$ cat src/rtl/vga_timing.sv
// Free-running 1024x768@60 raster timing generator: pixel/line counters, sync and blanking
// flags, line/frame markers and a completed-frame counter, all registered together.

package vga_pkg;
   localparam int HBLANK_START = 1024;
   localparam int HBLANK_STOP  = 1344;
   localparam int HSYNC_START  = 1048;
   localparam int HSYNC_STOP   = 1184;
   localparam int VBLANK_START = 768;
   localparam int VBLANK_STOP  = 806;
   localparam int VSYNC_START  = 771;
   localparam int VSYNC_STOP   = 777;
endpackage

module vga_timing #(
   parameter int H_ACTIVE   = vga_pkg::HBLANK_START,
   parameter int H_TOTAL    = vga_pkg::HBLANK_STOP,
   parameter int H_SYNC_ON  = vga_pkg::HSYNC_START,
   parameter int H_SYNC_OFF = vga_pkg::HSYNC_STOP,
   parameter int V_ACTIVE   = vga_pkg::VBLANK_START,
   parameter int V_TOTAL    = vga_pkg::VBLANK_STOP,
   parameter int V_SYNC_ON  = vga_pkg::VSYNC_START,
   parameter int V_SYNC_OFF = vga_pkg::VSYNC_STOP,
   parameter int CNT_W      = 11,
   parameter int FRAME_W    = 16
) (
   input  logic               clk,
   input  logic               rst,
   input  logic               en,
   output logic [CNT_W-1:0]   hcount,
   output logic [CNT_W-1:0]   vcount,
   output logic               hsync,
   output logic               vsync,
   output logic               hblnk,
   output logic               vblnk,
   output logic               line_start,
   output logic               frame_start,
   output logic [FRAME_W-1:0] frame_cnt
);

   localparam logic [CNT_W-1:0] H_LAST   = CNT_W'(H_TOTAL - 1);
   localparam logic [CNT_W-1:0] V_LAST   = CNT_W'(V_TOTAL - 1);
   localparam logic [CNT_W-1:0] H_ACT_C  = CNT_W'(H_ACTIVE);
   localparam logic [CNT_W-1:0] V_ACT_C  = CNT_W'(V_ACTIVE);
   localparam logic [CNT_W-1:0] HS_ON_C  = CNT_W'(H_SYNC_ON);
   localparam logic [CNT_W-1:0] HS_OFF_C = CNT_W'(H_SYNC_OFF);
   localparam logic [CNT_W-1:0] VS_ON_C  = CNT_W'(V_SYNC_ON);
   localparam logic [CNT_W-1:0] VS_OFF_C = CNT_W'(V_SYNC_OFF);

   generate
      if (!(H_ACTIVE < H_SYNC_ON && H_SYNC_ON < H_SYNC_OFF && H_SYNC_OFF <= H_TOTAL)) begin : g_bad_h
         $error("vga_timing: horizontal timing parameters out of order");
      end
      if (!(V_ACTIVE < V_SYNC_ON && V_SYNC_ON < V_SYNC_OFF && V_SYNC_OFF <= V_TOTAL)) begin : g_bad_v
         $error("vga_timing: vertical timing parameters out of order");
      end
      if (H_TOTAL >= (1 << CNT_W) || V_TOTAL >= (1 << CNT_W)) begin : g_bad_w
         $error("vga_timing: CNT_W too narrow for H_TOTAL/V_TOTAL");
      end
   endgenerate

   logic [CNT_W-1:0]   hcount_next;
   logic [CNT_W-1:0]   vcount_next;
   logic [FRAME_W-1:0] frame_cnt_next;
   logic               hsync_next;
   logic               vsync_next;
   logic               hblnk_next;
   logic               vblnk_next;
   logic               line_start_next;
   logic               frame_start_next;

   always_comb begin
      hcount_next    = hcount;
      vcount_next    = vcount;
      frame_cnt_next = frame_cnt;
      if (en) begin
         if (hcount == H_LAST) begin
            hcount_next = '0;
            if (vcount == V_LAST) begin
               vcount_next    = '0;
               frame_cnt_next = frame_cnt + FRAME_W'(1);
            end else begin
               vcount_next = vcount + CNT_W'(1);
            end
         end else begin
            hcount_next = hcount + CNT_W'(1);
         end
      end
   end

   // Flags decode the next-state counters so they land in the same register stage.
   always_comb begin
      hsync_next       = (hcount_next >= HS_ON_C) && (hcount_next < HS_OFF_C);
      vsync_next       = (vcount_next >= VS_ON_C) && (vcount_next < VS_OFF_C);
      hblnk_next       = (hcount_next >= H_ACT_C);
      vblnk_next       = (vcount_next >= V_ACT_C);
      line_start_next  = (hcount_next == '0);
      frame_start_next = (hcount_next == '0) && (vcount_next == '0);
   end

   always_ff @(posedge clk or posedge rst) begin
      if (rst) begin
         hcount      <= '0;
         vcount      <= '0;
         frame_cnt   <= '0;
         hsync       <= 1'b0;
         vsync       <= 1'b0;
         hblnk       <= 1'b0;
         vblnk       <= 1'b0;
         line_start  <= 1'b1;
         frame_start <= 1'b1;
      end else begin
         hcount      <= hcount_next;
         vcount      <= vcount_next;
         frame_cnt   <= frame_cnt_next;
         hsync       <= hsync_next;
         vsync       <= vsync_next;
         hblnk       <= hblnk_next;
         vblnk       <= vblnk_next;
         line_start  <= line_start_next;
         frame_start <= frame_start_next;
      end
   end

endmodule

$ cat config.mk
export PLATFORM = asap7
export DESIGN_NAME = vga_timing
export DESIGN_NICKNAME = d
export VERILOG_FILES = /design/src/rtl/vga_timing.sv
export SDC_FILE = /design/constraint.sdc
export NUM_CORES = 1
export LEC_CHECK = 0
export ABC_AREA = 1
export BUFFER_PORTS_ARGS = -buffer_cell BUFx3_ASAP7_75t_R
export CAP_MARGIN = 20
export CORE_MARGIN = 1
export CORE_UTILIZATION = 40
export CORNER = BC
export CTS_CLUSTER_SIZE = 10
export DETAILED_ROUTE_END_ITERATION = 10
export PLACE_DENSITY = 0.63
export SYNTH_ARGS = -nofsm -noshare
export SYNTH_HDL_FRONTEND = slang
export SYNTH_SLANG_ARGS = --single-unit
$ cat constraint.sdc
# times in ps, capacitances in fF
create_clock -name clk -period 370 [get_ports clk]
set_clock_uncertainty 15 [all_clocks]
set_input_delay 74 -clock clk [delete_from_list [all_inputs] [get_ports clk]]
set_output_delay 74 -clock clk [all_outputs]
set_load 3 [all_outputs]
Word-level counts from Yosys, hierarchy flattened

Cells that the tools add are included.

Add/subtract/negate cells: 3
Reduce and logical (&&, ||, !) cells: 6
Muxes and demuxes: 5
Eq/ne operators: 2
$lt $le $gt $ge: 6

Operators by type and width:

| cell                    | number |
|---|---|
| $mux W11                | 5 |
| $add A11 B1 Y11 const B | 2 |
| $ge A11 B10 Y1 const B  | 2 |
| $ge A11 B11 Y1 const B  | 2 |
| $logic_not A11 Y1       | 2 |
| $add A16 B1 Y16 const B | 1 |
| $eq A11 B10 Y1 const B  | 1 |
| $eq A11 B11 Y1 const B  | 1 |
| $lt A11 B10 Y1 const B  | 1 |
| $lt A11 B11 Y1 const B  | 1 |
| $logic_and A1 B1 Y1     | 3 |
| $reduce_and A3 Y1       | 1 |

Flip-flop bits (word level): 44
Output and inout port bits: 44

Logic depth before layout (Yosys ltp)

Gate-level depths: netlist (run 1).

Depth after elaboration: 6
Mapped depth: 13

Least setup slack after synthesis (run 1)

No wires, ideal clock.

Path type: input -> register
Start point: in en
End point: reg frame_cnt[10]
Setup slack: 111.7 ps
Stages: 8
Library setup time: 14.7 ps
Data required time: 340.3 ps
Path buffers: 0
Data arrival time: 228.6 ps
Cells stage by stage: INVx1 -> NOR3x1 -> NAND2x1 -> NOR2x1 -> AND3x1 -> AND3x1 -> NAND2x1 -> XOR2x2

Word-level cells in the longest chain between the ends: 1

RTL lines:

| element                     | RTL line | RTL |
|---|---|---|
| start, declared             | 29       | `input logic en,` |
| $reduce_and A3 Y1 (no line) | -        |  |
| end signal, assigned        | 115      | `frame_cnt <= frame_cnt_next;` |
| end, declared               | 38       | `output logic [FRAME_W-1:0] frame_cnt` |

No other way between the ends.
A chain may end at the register's enable or synchronous reset.

Worst setup path after layout (run 1)

Start point: reg hcount[1]
End point: reg frame_start

Word-level cells in the longest chain between the ends: 5

RTL lines:

| element                                                  | RTL line | RTL |
|---|---|---|
| start, declared                                          | 30       | `output logic [CNT_W-1:0] hcount,` |
| start signal, assigned                                   | 113      | `hcount <= hcount_next;` |
| $add A11 B1 Y11 / $eq A11 B11 Y1 (equally long branches) | 86, 77   |  |
| $mux W11                                                 | 77       | `if (hcount == H_LAST) begin` |
| $mux W11                                                 | 76       | `if (en) begin` |
| $logic_not A11 Y1                                        | 98       | `frame_start_next = (hcount_next == '0) && (vcount_next == '0);` |
| $logic_and A1 B1 Y1 (*)                                  | 98       |  |
| net frame_start_next                                     | 70       | `logic frame_start_next;` |
| end signal, assigned                                     | 121      | `frame_start <= frame_start_next;` |
| end, declared                                            | 37       | `output logic frame_start,` |

Mark *: on every way through the listed nets, which the timed path passes. The rest lies on a longest branch.

==> results of run 1 <==
per-layer routing:
layer	GRT usage	vias to the layer above
M1	-	1080
M2	0.129	1521
M4	0.0219	35
M3	0.132	95
M5	0.0199	0
M6	0	0
M7	0	-
sequential cells by signal, indices dropped and copies added (netlist names):
register	cells
frame_cnt	16
frame_start	1
hblnk	1
hcount	10
hsync	1
line_start	1
vblnk	1
vcount	11
vsync	1
critical path, delay by kind of cell (launching register included):
family	cells	cell delay (ps)
AND/OR/NAND/NOR	9	162
flip-flops	1	67
AO/OA/AOI/OAI	1	20
where the power goes:
part	internal [mW]	switching (mW)
Combinational	0.0776	0.125
Sequential	0.160	0.0378
Clock	0.0420	0.0595
Total	0.280	0.222
area by class of cell:
type,instances,area (µm²)
Sequential cell,43,16.3
Clock inverter,1,0.0875
Timing Repair Buffer,47,4.17
Clock buffer,7,0.671
Tap cell,74,2.16
Inverter,63,2.86
Fill cell,558,51.9
Multi-Input combinational cell,199,22.0
Tie cell,43,1.88
logic make-up (layout without fill, tap and decap cells):
family	after synthesis	after routing	share of synthesized area
AO/OA/AOI/OAI	38	38	0.101
XOR/XNOR	17	17	0.0650
buffers and inverters	70	118	0.0862
flip-flops	43	43	0.389
other	1	43	0.00104
AND/OR/NAND/NOR	144	144	0.358
layout by cell type (no fill, tap or decap), drive strengths merged:
cell type	n
XOR2	16
INV	64
AND2	9
NAND2	53
AOI21	11
AND3	10
NAND3	13
AND4	1
NOR3	15
OAI21	18
BUF	54
XNOR2	1
AO21	4
DFFASRHQN	43
TIEHI	43
OR2	1
OA21	5
NOR2	42
final timing paths:
| check | endpoint | cells past startpoint | slack (ps) | from |
|---|---|---|---|---|
| max | frame_start | 10 | 96 | hcount[1] |
| min | frame_cnt[8] | 1 | 25 | frame_cnt[8] |
| max reg2reg | frame_start | 10 | 96 | hcount[1] |
| min reg2reg | frame_cnt[8] | 1 | 25 | frame_cnt[8] |
| max in group asynchronous | frame_start | 3 | 233 | rst |
| min in group asynchronous | hcount[2] | 2 | 30 | rst |
stage by stage:
step                      setup slack (ps)  cell area [µm²]
after CTS                             95.8             50.1
after global placement                83.2             49.3
final                                 96.4             50.1
after detailed placement              79.7             49.3
after floorplan                        112             43.8
after global routing                  83.8             50.1
==> key figures, run 1 <==
Routing
  • Final routed DRC violation total: 0
  • Post-Route WL: slightly above 700 µm
  • Drt wl/cell: 1.49 µm
  • M4 routed WL: roughly 48 µm
  • Via count: 2,731
  • DR pass1 iterations: 2
  • M2 Wirelength: about 270 µm
  • M3 WL post-DR: roughly 370 µm
  • Post-DRT Antenna Nets: 0
  • DR iter-0 viols: 22
  • DR top layer: M5
  • Via density: ~5.7

GRT
  • Remaining Overflow, GRT: 0
  • First-pass GRT wire length: between 1000 and 1500 µm
  • Largest net degree at the start of global routing: 32
  • Vias in the first global route: approximately 2.7k
  • Gr usage total: 0.0621

Clock network
  • Clk Latency, worst-skew pair: 42 ps
  • Gates resized, CTS repair: 0
  • CTS root buffer: BUFx2
  • Inserted Clock Buffers: 5
  • Post-CTS setup buffers: 0
  • Hold buffers post-CTS: 0
  • CTS tree: built
  • Worst-path clk slew: approximately 30 ps
  • H-tree levels: 2
  • Max Root-Sink Buffers: 2
  • CTS Sinks: 43

Floorplanning
  • Effective utilization at floorplan: 0.411
  • Core area: roughly 100 µm²
  • Chip Width: approximately 12 µm
  • Std-Cell Rows: 37
  • Die Y: ~12 µm
  • I/O pins: 47
  • Die ar.: around 150 µm²

Synthesis
  • Distinct cell type count after synthesis: 24
  • Asr flop ratio synth: 1.00
  • Leading area contributor after synthesis: DFFASRHQNx1
  • Sequential area share after synthesis: 0.389
  • Most common library cells after synthesis: INVx1 (58), NAND2x1 (50), DFFASRHQNx1 (43)
  • Number of synthesized register bits: between 40 and 50
  • Post-synthesis area per instance: 0.134 µm²
  • Synth top area share: 0.389
  • Top-count cell post-synth: INVx1
  • Syn Std Cell Area: around 42 µm²
  • YS warnings: 1
  • Top FF cell, synth: DFFASRHQNx1
  • Ranking of synthesized cells by area: DFFASRHQNx1 (39%), NAND2x1 (10%), NOR2x1 (8.1%), XOR2x2 (6.1%), INVx1 (6.1%)
  • Cells after Synth: roughly 310

Place
  • Placed cells: roughly 470
  • Port Buffer Count: 46
  • GPL Wtd Cong: around 0.55
  • HPWL after DPL: between 500 and 600 µm

Layout
  • Non-filler instance count after layout: around 480
  • Final core occ: 0.491
  • Area grow syn2layout: 19.5%
  • Share of layout cells above drive strength 1: 0.243
  • Ant diodes: 0
  • Layout Nets: around 400

Hold path
  • Worst hold path type: reg -> reg

Power
  • P per Cell Area: 10,000 nW/µm²
  • Power, Total: 502 µW
  • LEAKAGE: around 27 nW
  • Max IR drop VDD: roughly 2500 µV

Setup path
  • WP data arrival: a little under 300 ps
  • Crit path launch type: flip-flop
  • Critical path class: reg -> reg
  • Critical-path cell list: NOR2x2, NAND2x2, NOR2x2, NAND2x2, OR2x2, OAI21x1, NAND2x1, NOR2x1, NAND2x1, NOR2x1
  • Critical-path top delay cell: DFFASRHQNx1
  • Critical Path RT: 393 ps
  • Critical Path Fanout Max: 10
  • Type of element capturing the critical path: flip-flop
  • Critical path's largest stage delay: ~67 ps

Timing
  • Min Tclk post-route: ~270 ps
  • Setup violators final: 0
  • Setup TNS: 0 ps
  • Fin crit share: 0.739
  • RSZ-0062 raised after global routing: no
  • Fmax: about 3700 MHz
  • Slew margin rel.: 0.728
  • Slew Viols, Final: 0
  • Final number of hold-violating endpoints: 0
  • Worst-margin pin slew: just under 90 ps
  • Hold_ws: about 25 ps

Outcome
  • Outcome: complete, no violations

Job
  • Max-cap viol count: 0
No activity file was read; power rests on OpenSTA's default activity.
==> inputs of run 2 (changes only) <==
==> constraint.sdc (replaced) <==
# times in ps, capacitances in fF
create_clock -name clk -period 260 [get_ports clk]
set_clock_uncertainty 15 [all_clocks]
set_input_delay 52 -clock clk [delete_from_list [all_inputs] [get_ports clk]]
set_output_delay 52 -clock clk [all_outputs]
set_load 3 [all_outputs]
==> key figures, run 2 (synthesis gave the netlist of run 1 again) <==
Clock network
  • H-tree levels: 2 (unchanged)
  • Max Root-Sink Buffers: 2 (unchanged)
  • CTS tree: built
  • Hold buffers post-CTS: 0 (unchanged)
  • Clk Latency, worst-skew pair: 41 ps (about the same)
  • Worst-path clk slew: 29 ps (about the same)
  • CTS Sinks: 43 (unchanged)
  • Inserted Clock Buffers: 5 (unchanged)
  • CTS root buffer: BUFx2

Setup path
  • WP data arrival: 262 ps (-35 ps)
  • CP Depth: 10 (unchanged)
  • Kind of cell adding the most delay to the critical path: simple AND/OR/NAND/NOR gates
  • Reg2reg end: vsync
  • Critical Path Fanout Max: 8 (-2)
  • Type of element capturing the critical path: flip-flop
  • R2r startpoint: hcount[1]
  • Sum of buffers and inverters on the critical path: 0 (unchanged)
  • Reg2reg setup slack: 11 ps (-86 ps)
  • Critical-path top delay cell: DFFASRHQNx1
  • Crit path launch type: flip-flop
  • Critical path class: reg -> reg
  • Critical Path RT: 272 ps (-120 ps)
  • Critical-path cell list: NOR2x2, NAND2x2, NOR2x2, NAND2x2, NOR2x1, XOR2x2, OAI21x1, NOR3x1, NAND2x1, NOR2x1
  • Critical path's largest stage delay: 58 ps (-9 ps)
  • Worst reg2reg path depth: 10 (unchanged)
  • Worst Setup SP: hcount[1]

Place
  • Pre-CTS setup slack: 4.51 ps (-75.2 ps)
  • GPL Wtd Cong: 0.549 (+0.42%)
  • Port Buffer Count: 46 (unchanged)
  • HPWL after DPL: 625 µm (+7.1%)

Routing
  • Post-DRT Antenna Nets: 0 (unchanged)
  • Via count: 2,793 (+2.3%)
  • Drt wl/cell: 1.49 µm (-0.52%)
  • Final routed DRC violation total: 0 (unchanged)
  • Post-Route WL: 742 µm (+4.1%)
  • DR pass1 iterations: 2 (unchanged)
  • DR iter-0 viols: 33 (+50%)
  • Via density: 5.60 (-2.2%)

Job
  • Max-cap viol count: 0 (unchanged)

GRT
  • Largest net degree at the start of global routing: 16 (-50%)
  • Vias in the first global route: 2,720 (-0.073%)
  • Remaining Overflow, GRT: 0 (unchanged)
  • First-pass GRT wire length: 1240 µm (+1.9%)
  • Gr usage total: 0.0641 (+0.00194)

Power
  • P per Cell Area: 13,900 nW/µm² (+39%)
  • Power, Total: 723 µW (+44%)
  • Switching Fraction: 0.444 (+0.00168)
  • Max IR drop VDD: 4150 µV (+66%)
  • LEAKAGE: 29.4 nW (+7.1%)
  • Clock network fraction of total power: 0.158 (-0.044)
  • Sequential Power Share: 0.363 (-0.031)
  • Gate power share: 0.479 (+0.075)
  • P_sw: 321 µW (+45%)
  • Pint: 402 µW (+44%)

Timing
  • Hold_ws: 12.9 ps (-11.9 ps)
  • Final number of hold-violating endpoints: 0 (unchanged)
  • Setup TNS: 0 ps (unchanged)
  • Slew margin rel.: 0.670 (-0.0579)
  • Worst-margin pin slew: 106 ps (+18.5 ps)
  • RSZ-0062 raised after global routing: no
  • Setup violators final: 0 (unchanged)
  • Min Tclk post-route: 249 ps (-24.2 ps)
  • Final worst slack: 10.6 ps (-85.8 ps)
  • Slew Viols, Final: 0 (unchanged)
  • Fmax: 4010 MHz (+9.7%)
  • Fin crit share: 0.959 (+0.220)

Layout
  • Biggest regs: frame_cnt x16, vcount x11, hcount x10
  • Final core occ: 0.509 (+0.0173)
  • Most frequent cells in the layout: BUFx3 (70), INVx1 (58), NAND2x1 (50), DFFASRHQNx1 (43), TIEHIx1 (43)
  • Reg with most FFs: frame_cnt
  • Commonest non-fill, non-tap cell in the layout: BUFx3
  • Ant diodes: 0 (unchanged)
  • Max FFs per register: 16 (unchanged)
  • Layout Nets: 428 (+5.7%)
  • Share of layout cells above drive strength 1: 0.285 (+0.0415)
  • Area grow syn2layout: 23.7%

Hold path
  • Worst hold path type: in -> async

Floorplanning
  • Std-Cell Rows: 37 (unchanged)
  • I/O pins: 47 (unchanged)
  • Core area: 102 µm² (unchanged)
  • Die ar.: 150 µm² (unchanged)
  • Die Y: 12.2 µm (unchanged)
  • Chip Width: 12.2 µm (unchanged)
  • Effective utilization at floorplan: 0.411 (unchanged)

Outcome
  • Outcome: complete, no violations
run 2: cell types whose count changed in the layout (fill, tap and decap cells not counted):
cell	change
BUFx6f	-1
INVx3	+1
NOR2x2	+1
BUFx12	-1
INVx4	-1
NOR2x1	-1
BUFx3	+24
run 2: worst max path at each step:
stage	endpoint	slack [ps]
5_1_grt	vsync	0.3
3_5_place_dp	vsync	5
2_1_floorplan	frame_cnt[10]	16
3_3_place_gp	vsync	5
6_report	vsync	11
4_1_cts	vsync	5
run 2: through the flow:
stage	area (µm²)	cells
after CTS	51.4	494
after detailed placement	50.9	487
after floorplan	43.8	355
after global placement	50.9	487
after global routing	51.9	499
final	51.9	499
run 2: cell type report:
type / instances / area (µm²)
Clock buffer: 6 / 0.437
Clock inverter: 1 / 0.0729
Fill cell: 591 / 50.1
Inverter: 63 / 2.86
Multi-Input combinational cell: 199 / 22.0
Sequential cell: 43 / 16.3
Tap cell: 74 / 2.16
Tie cell: 43 / 1.88
Timing Repair Buffer: 70 / 6.12
run 2: timing repair:
item | 4_1_cts | 5_1_grt
setup buffers | 0 | 5
pin swaps | 0 | 1
cloned | 0 | 0
resized for setup | 1 | 0
endpoints found under the hold margin | 0 | 0
setup endpoints to repair | 2 | 2
run 2: power by group through the flow:
stage                     clock, mW  combinational, mW  sequential (mW)
after floorplan                   0              0.271            0.263
after global placement            0              0.334            0.269
after detailed placement          0              0.334            0.270
after CTS                     0.117              0.337            0.266
after global routing          0.124              0.364            0.265
final                         0.114              0.346            0.262
run 2: metal layers:
layer,GRT usage,wire length [µm],vias up
M1,-,-,1125
M2,0.138,289,1532
M3,0.134,376,102
M4,0.0203,46,34
M5,0.0202,29,0
M6,0,0,0
M7,0,0,-
run 2: worst register-to-register path: stages (launching register included):
cell	delay, ps
DFFASRHQNx1	58
NOR2x2	16
NAND2x2	21
NOR2x2	20
NAND2x2	22
NOR2x1	14
XOR2x2	28
OAI21x1	10
NOR3x1	14
NAND2x1	9
NOR2x1	8
==> inputs of run 3 (changes only) <==
==> constraint.sdc (replaced) <==
# times in ps, capacitances in fF
create_clock -name clk -period 260 [get_ports clk]
set_clock_uncertainty 15 [all_clocks]
set_input_delay 65 -clock clk [delete_from_list [all_inputs] [get_ports clk]]
set_output_delay 65 -clock clk [all_outputs]
set_load 3 [all_outputs]
==> key figures, run 3 (synthesis gave the netlist of run 1 again) <==
Setup path
  • Critical path's largest stage delay: 57 ps (about the same)
  • Critical path class: reg -> reg
  • WP data arrival: 260 ps (-2 ps)
  • Type of element capturing the critical path: flip-flop
  • Critical-path cell list: NOR2x2, NAND2x2, NOR2x2, NAND2x2, NOR2x1, XOR2x2, OAI21x1, NOR3x1, NAND2x1, NOR2x1
  • Critical Path Fanout Max: 8 (unchanged)
  • Crit path launch type: flip-flop
  • Reg2reg setup slack: 13 ps (+2 ps)
  • Critical Path RT: 272 ps (about the same)
  • Critical-path top delay cell: DFFASRHQNx1

Power
  • Power, Total: 758 µW (+4.9%)
  • Max IR drop VDD: 4820 µV (+16%)
  • LEAKAGE: 30.5 nW (+4.0%)
  • P per Cell Area: 14,400 nW/µm² (+3.2%)

Layout
  • Share of layout cells above drive strength 1: 0.292 (+0.00764)
  • Biggest regs: frame_cnt x16, vcount x11, hcount x10
  • Commonest non-fill, non-tap cell in the layout: BUFx3
  • Reg with most FFs: frame_cnt
  • Max FFs per register: 16 (unchanged)
  • Layout Nets: 434 (+1.4%)
  • Most frequent cells in the layout: BUFx3 (74), INVx1 (58), NAND2x1 (50), DFFASRHQNx1 (43), TIEHIx1 (43)
  • Final instance area: 52.7 µm² (+1.6%)
  • Ant diodes: 0 (unchanged)
  • Area grow syn2layout: 25.7%

Place
  • Port Buffer Count: 46 (unchanged)
  • HPWL after DPL: 628 µm (+0.45%)
  • DP Area: 51.8 µm² (+1.8%)
  • Pre-CTS setup slack: 3.63 ps (-0.883 ps)
  • GPL Wtd Cong: 0.574 (+4.5%)

Floorplanning
  • Std-Cell Rows: 37 (unchanged)
  • Chip Width: 12.2 µm (unchanged)
  • Die Y: 12.2 µm (unchanged)
  • Die ar.: 150 µm² (unchanged)
  • Effective utilization at floorplan: 0.411 (unchanged)
  • I/O pins: 47 (unchanged)
  • Core area: 102 µm² (unchanged)

Timing
  • Hold_ws: 24.2 ps (+11.3 ps)
  • Min Tclk post-route: 247 ps (-1.93 ps)
  • Final number of hold-violating endpoints: 0 (unchanged)
  • Setup violators final: 0 (unchanged)
  • Slew Viols, Final: 0 (unchanged)
  • Worst-margin pin slew: 93.7 ps (-12.0 ps)
  • Final worst slack: 12.5 ps (+1.93 ps)
  • Setup TNS: 0 ps (unchanged)
  • Fin crit share: 0.952 (-0.00742)
  • Slew margin rel.: 0.707 (+0.0375)
  • Fmax: 4040 MHz (+0.78%)
  • RSZ-0062 raised after global routing: no

Job
  • Max-cap viol count: 0 (unchanged)

Clock network
  • CTS Sinks: 43 (unchanged)
  • Max Root-Sink Buffers: 2 (unchanged)
  • Worst-path clk slew: 29 ps (about the same)
  • CTS tree: built
  • H-tree levels: 2 (unchanged)
  • Inserted Clock Buffers: 5 (unchanged)
  • Clk Latency, worst-skew pair: 41 ps (about the same)
  • CTS root buffer: BUFx2
  • Gates resized, CTS repair: 0 (-1)

GRT
  • Largest net degree at the start of global routing: 14 (-2)
  • Gr usage total: 0.0641 (about the same)
  • First-pass GRT wire length: 1250 µm (+1.5%)
  • Remaining Overflow, GRT: 0 (unchanged)
  • Vias in the first global route: 2,711 (-0.33%)

Routing
  • M3 WL post-DR: 354 µm (-5.9%)
  • M4 routed WL: 59 µm (+28%)
  • Via density: 5.57 (-0.55%)
  • Via count: 2,811 (+0.64%)
  • Drt wl/cell: 1.47 µm (-1.3%)
  • Post-Route WL: 741 µm (-0.13%)
  • DR pass1 iterations: 3 (+1)
  • DR iter-0 viols: 13 (-61%)
  • Final routed DRC violation total: 0 (unchanged)
  • Post-DRT Antenna Nets: 0 (unchanged)
  • M2 Wirelength: 290 µm (+0.35%)

Outcome
  • Outcome: complete, no violations

Hold path
  • Worst hold path type: in -> async
==> run 3: timing repair <==
item,CTS,global route
setup buffers,0,2
hold buffers,0,0
setup endpoints to repair,0,3
==> run 3: path summary, 6_finish.rpt <==
path                       cells after the start          from            to
max                                           10     hcount[0]         vsync
min                                            2           rst     vcount[1]
max reg2reg                                   10     hcount[0]         vsync
min reg2reg                                    1  frame_cnt[8]  frame_cnt[8]
max in group asynchronous                      3           rst         vblnk
min in group clk                               1  frame_cnt[8]  frame_cnt[8]
==> run 3: cell type report <==
type	instances	area (µm²)
tie	43	1.88
multi-input combinational	199	22.0
inverter	63	2.86
clock buffer	7	0.773
tap	74	2.16
timing repair buffer	76	6.77
fill	556	49.3
sequential	43	16.3
==> run 3: report_power, final <==
group          switching (mW)  total, mW  internal [mW]
registers              0.0365      0.264          0.228
logic                   0.203      0.345          0.142
clock network          0.0792      0.149         0.0694
==> run 3: worst max-delay path, delay by kind of cell (launching register included) <==
kind / cells / cell delay, ps
AO/OA/AOI/OAI: 1 / 10
XOR/XNOR: 1 / 27
flip-flops: 1 / 57
AND/OR/NAND/NOR: 8 / 119
==> run 3: metrics by stage <==
step | util | cells
5_1_grt | 0.517 | 505
3_3_place_gp | 0.508 | 496
4_1_cts | 0.515 | 503
3_5_place_dp | 0.508 | 496
6_report | 0.517 | 505
2_1_floorplan | - | 355
==> run 3: metal layers <==
layer,vias up,global-route usage,part of all wire
M1,1137,-,-
M2,1511,0.144,0.39
M3,126,0.125,0.48
M4,37,0.0211,0.080
M5,0,0.0246,0.049
M6,0,0,0
M7,-,0,0
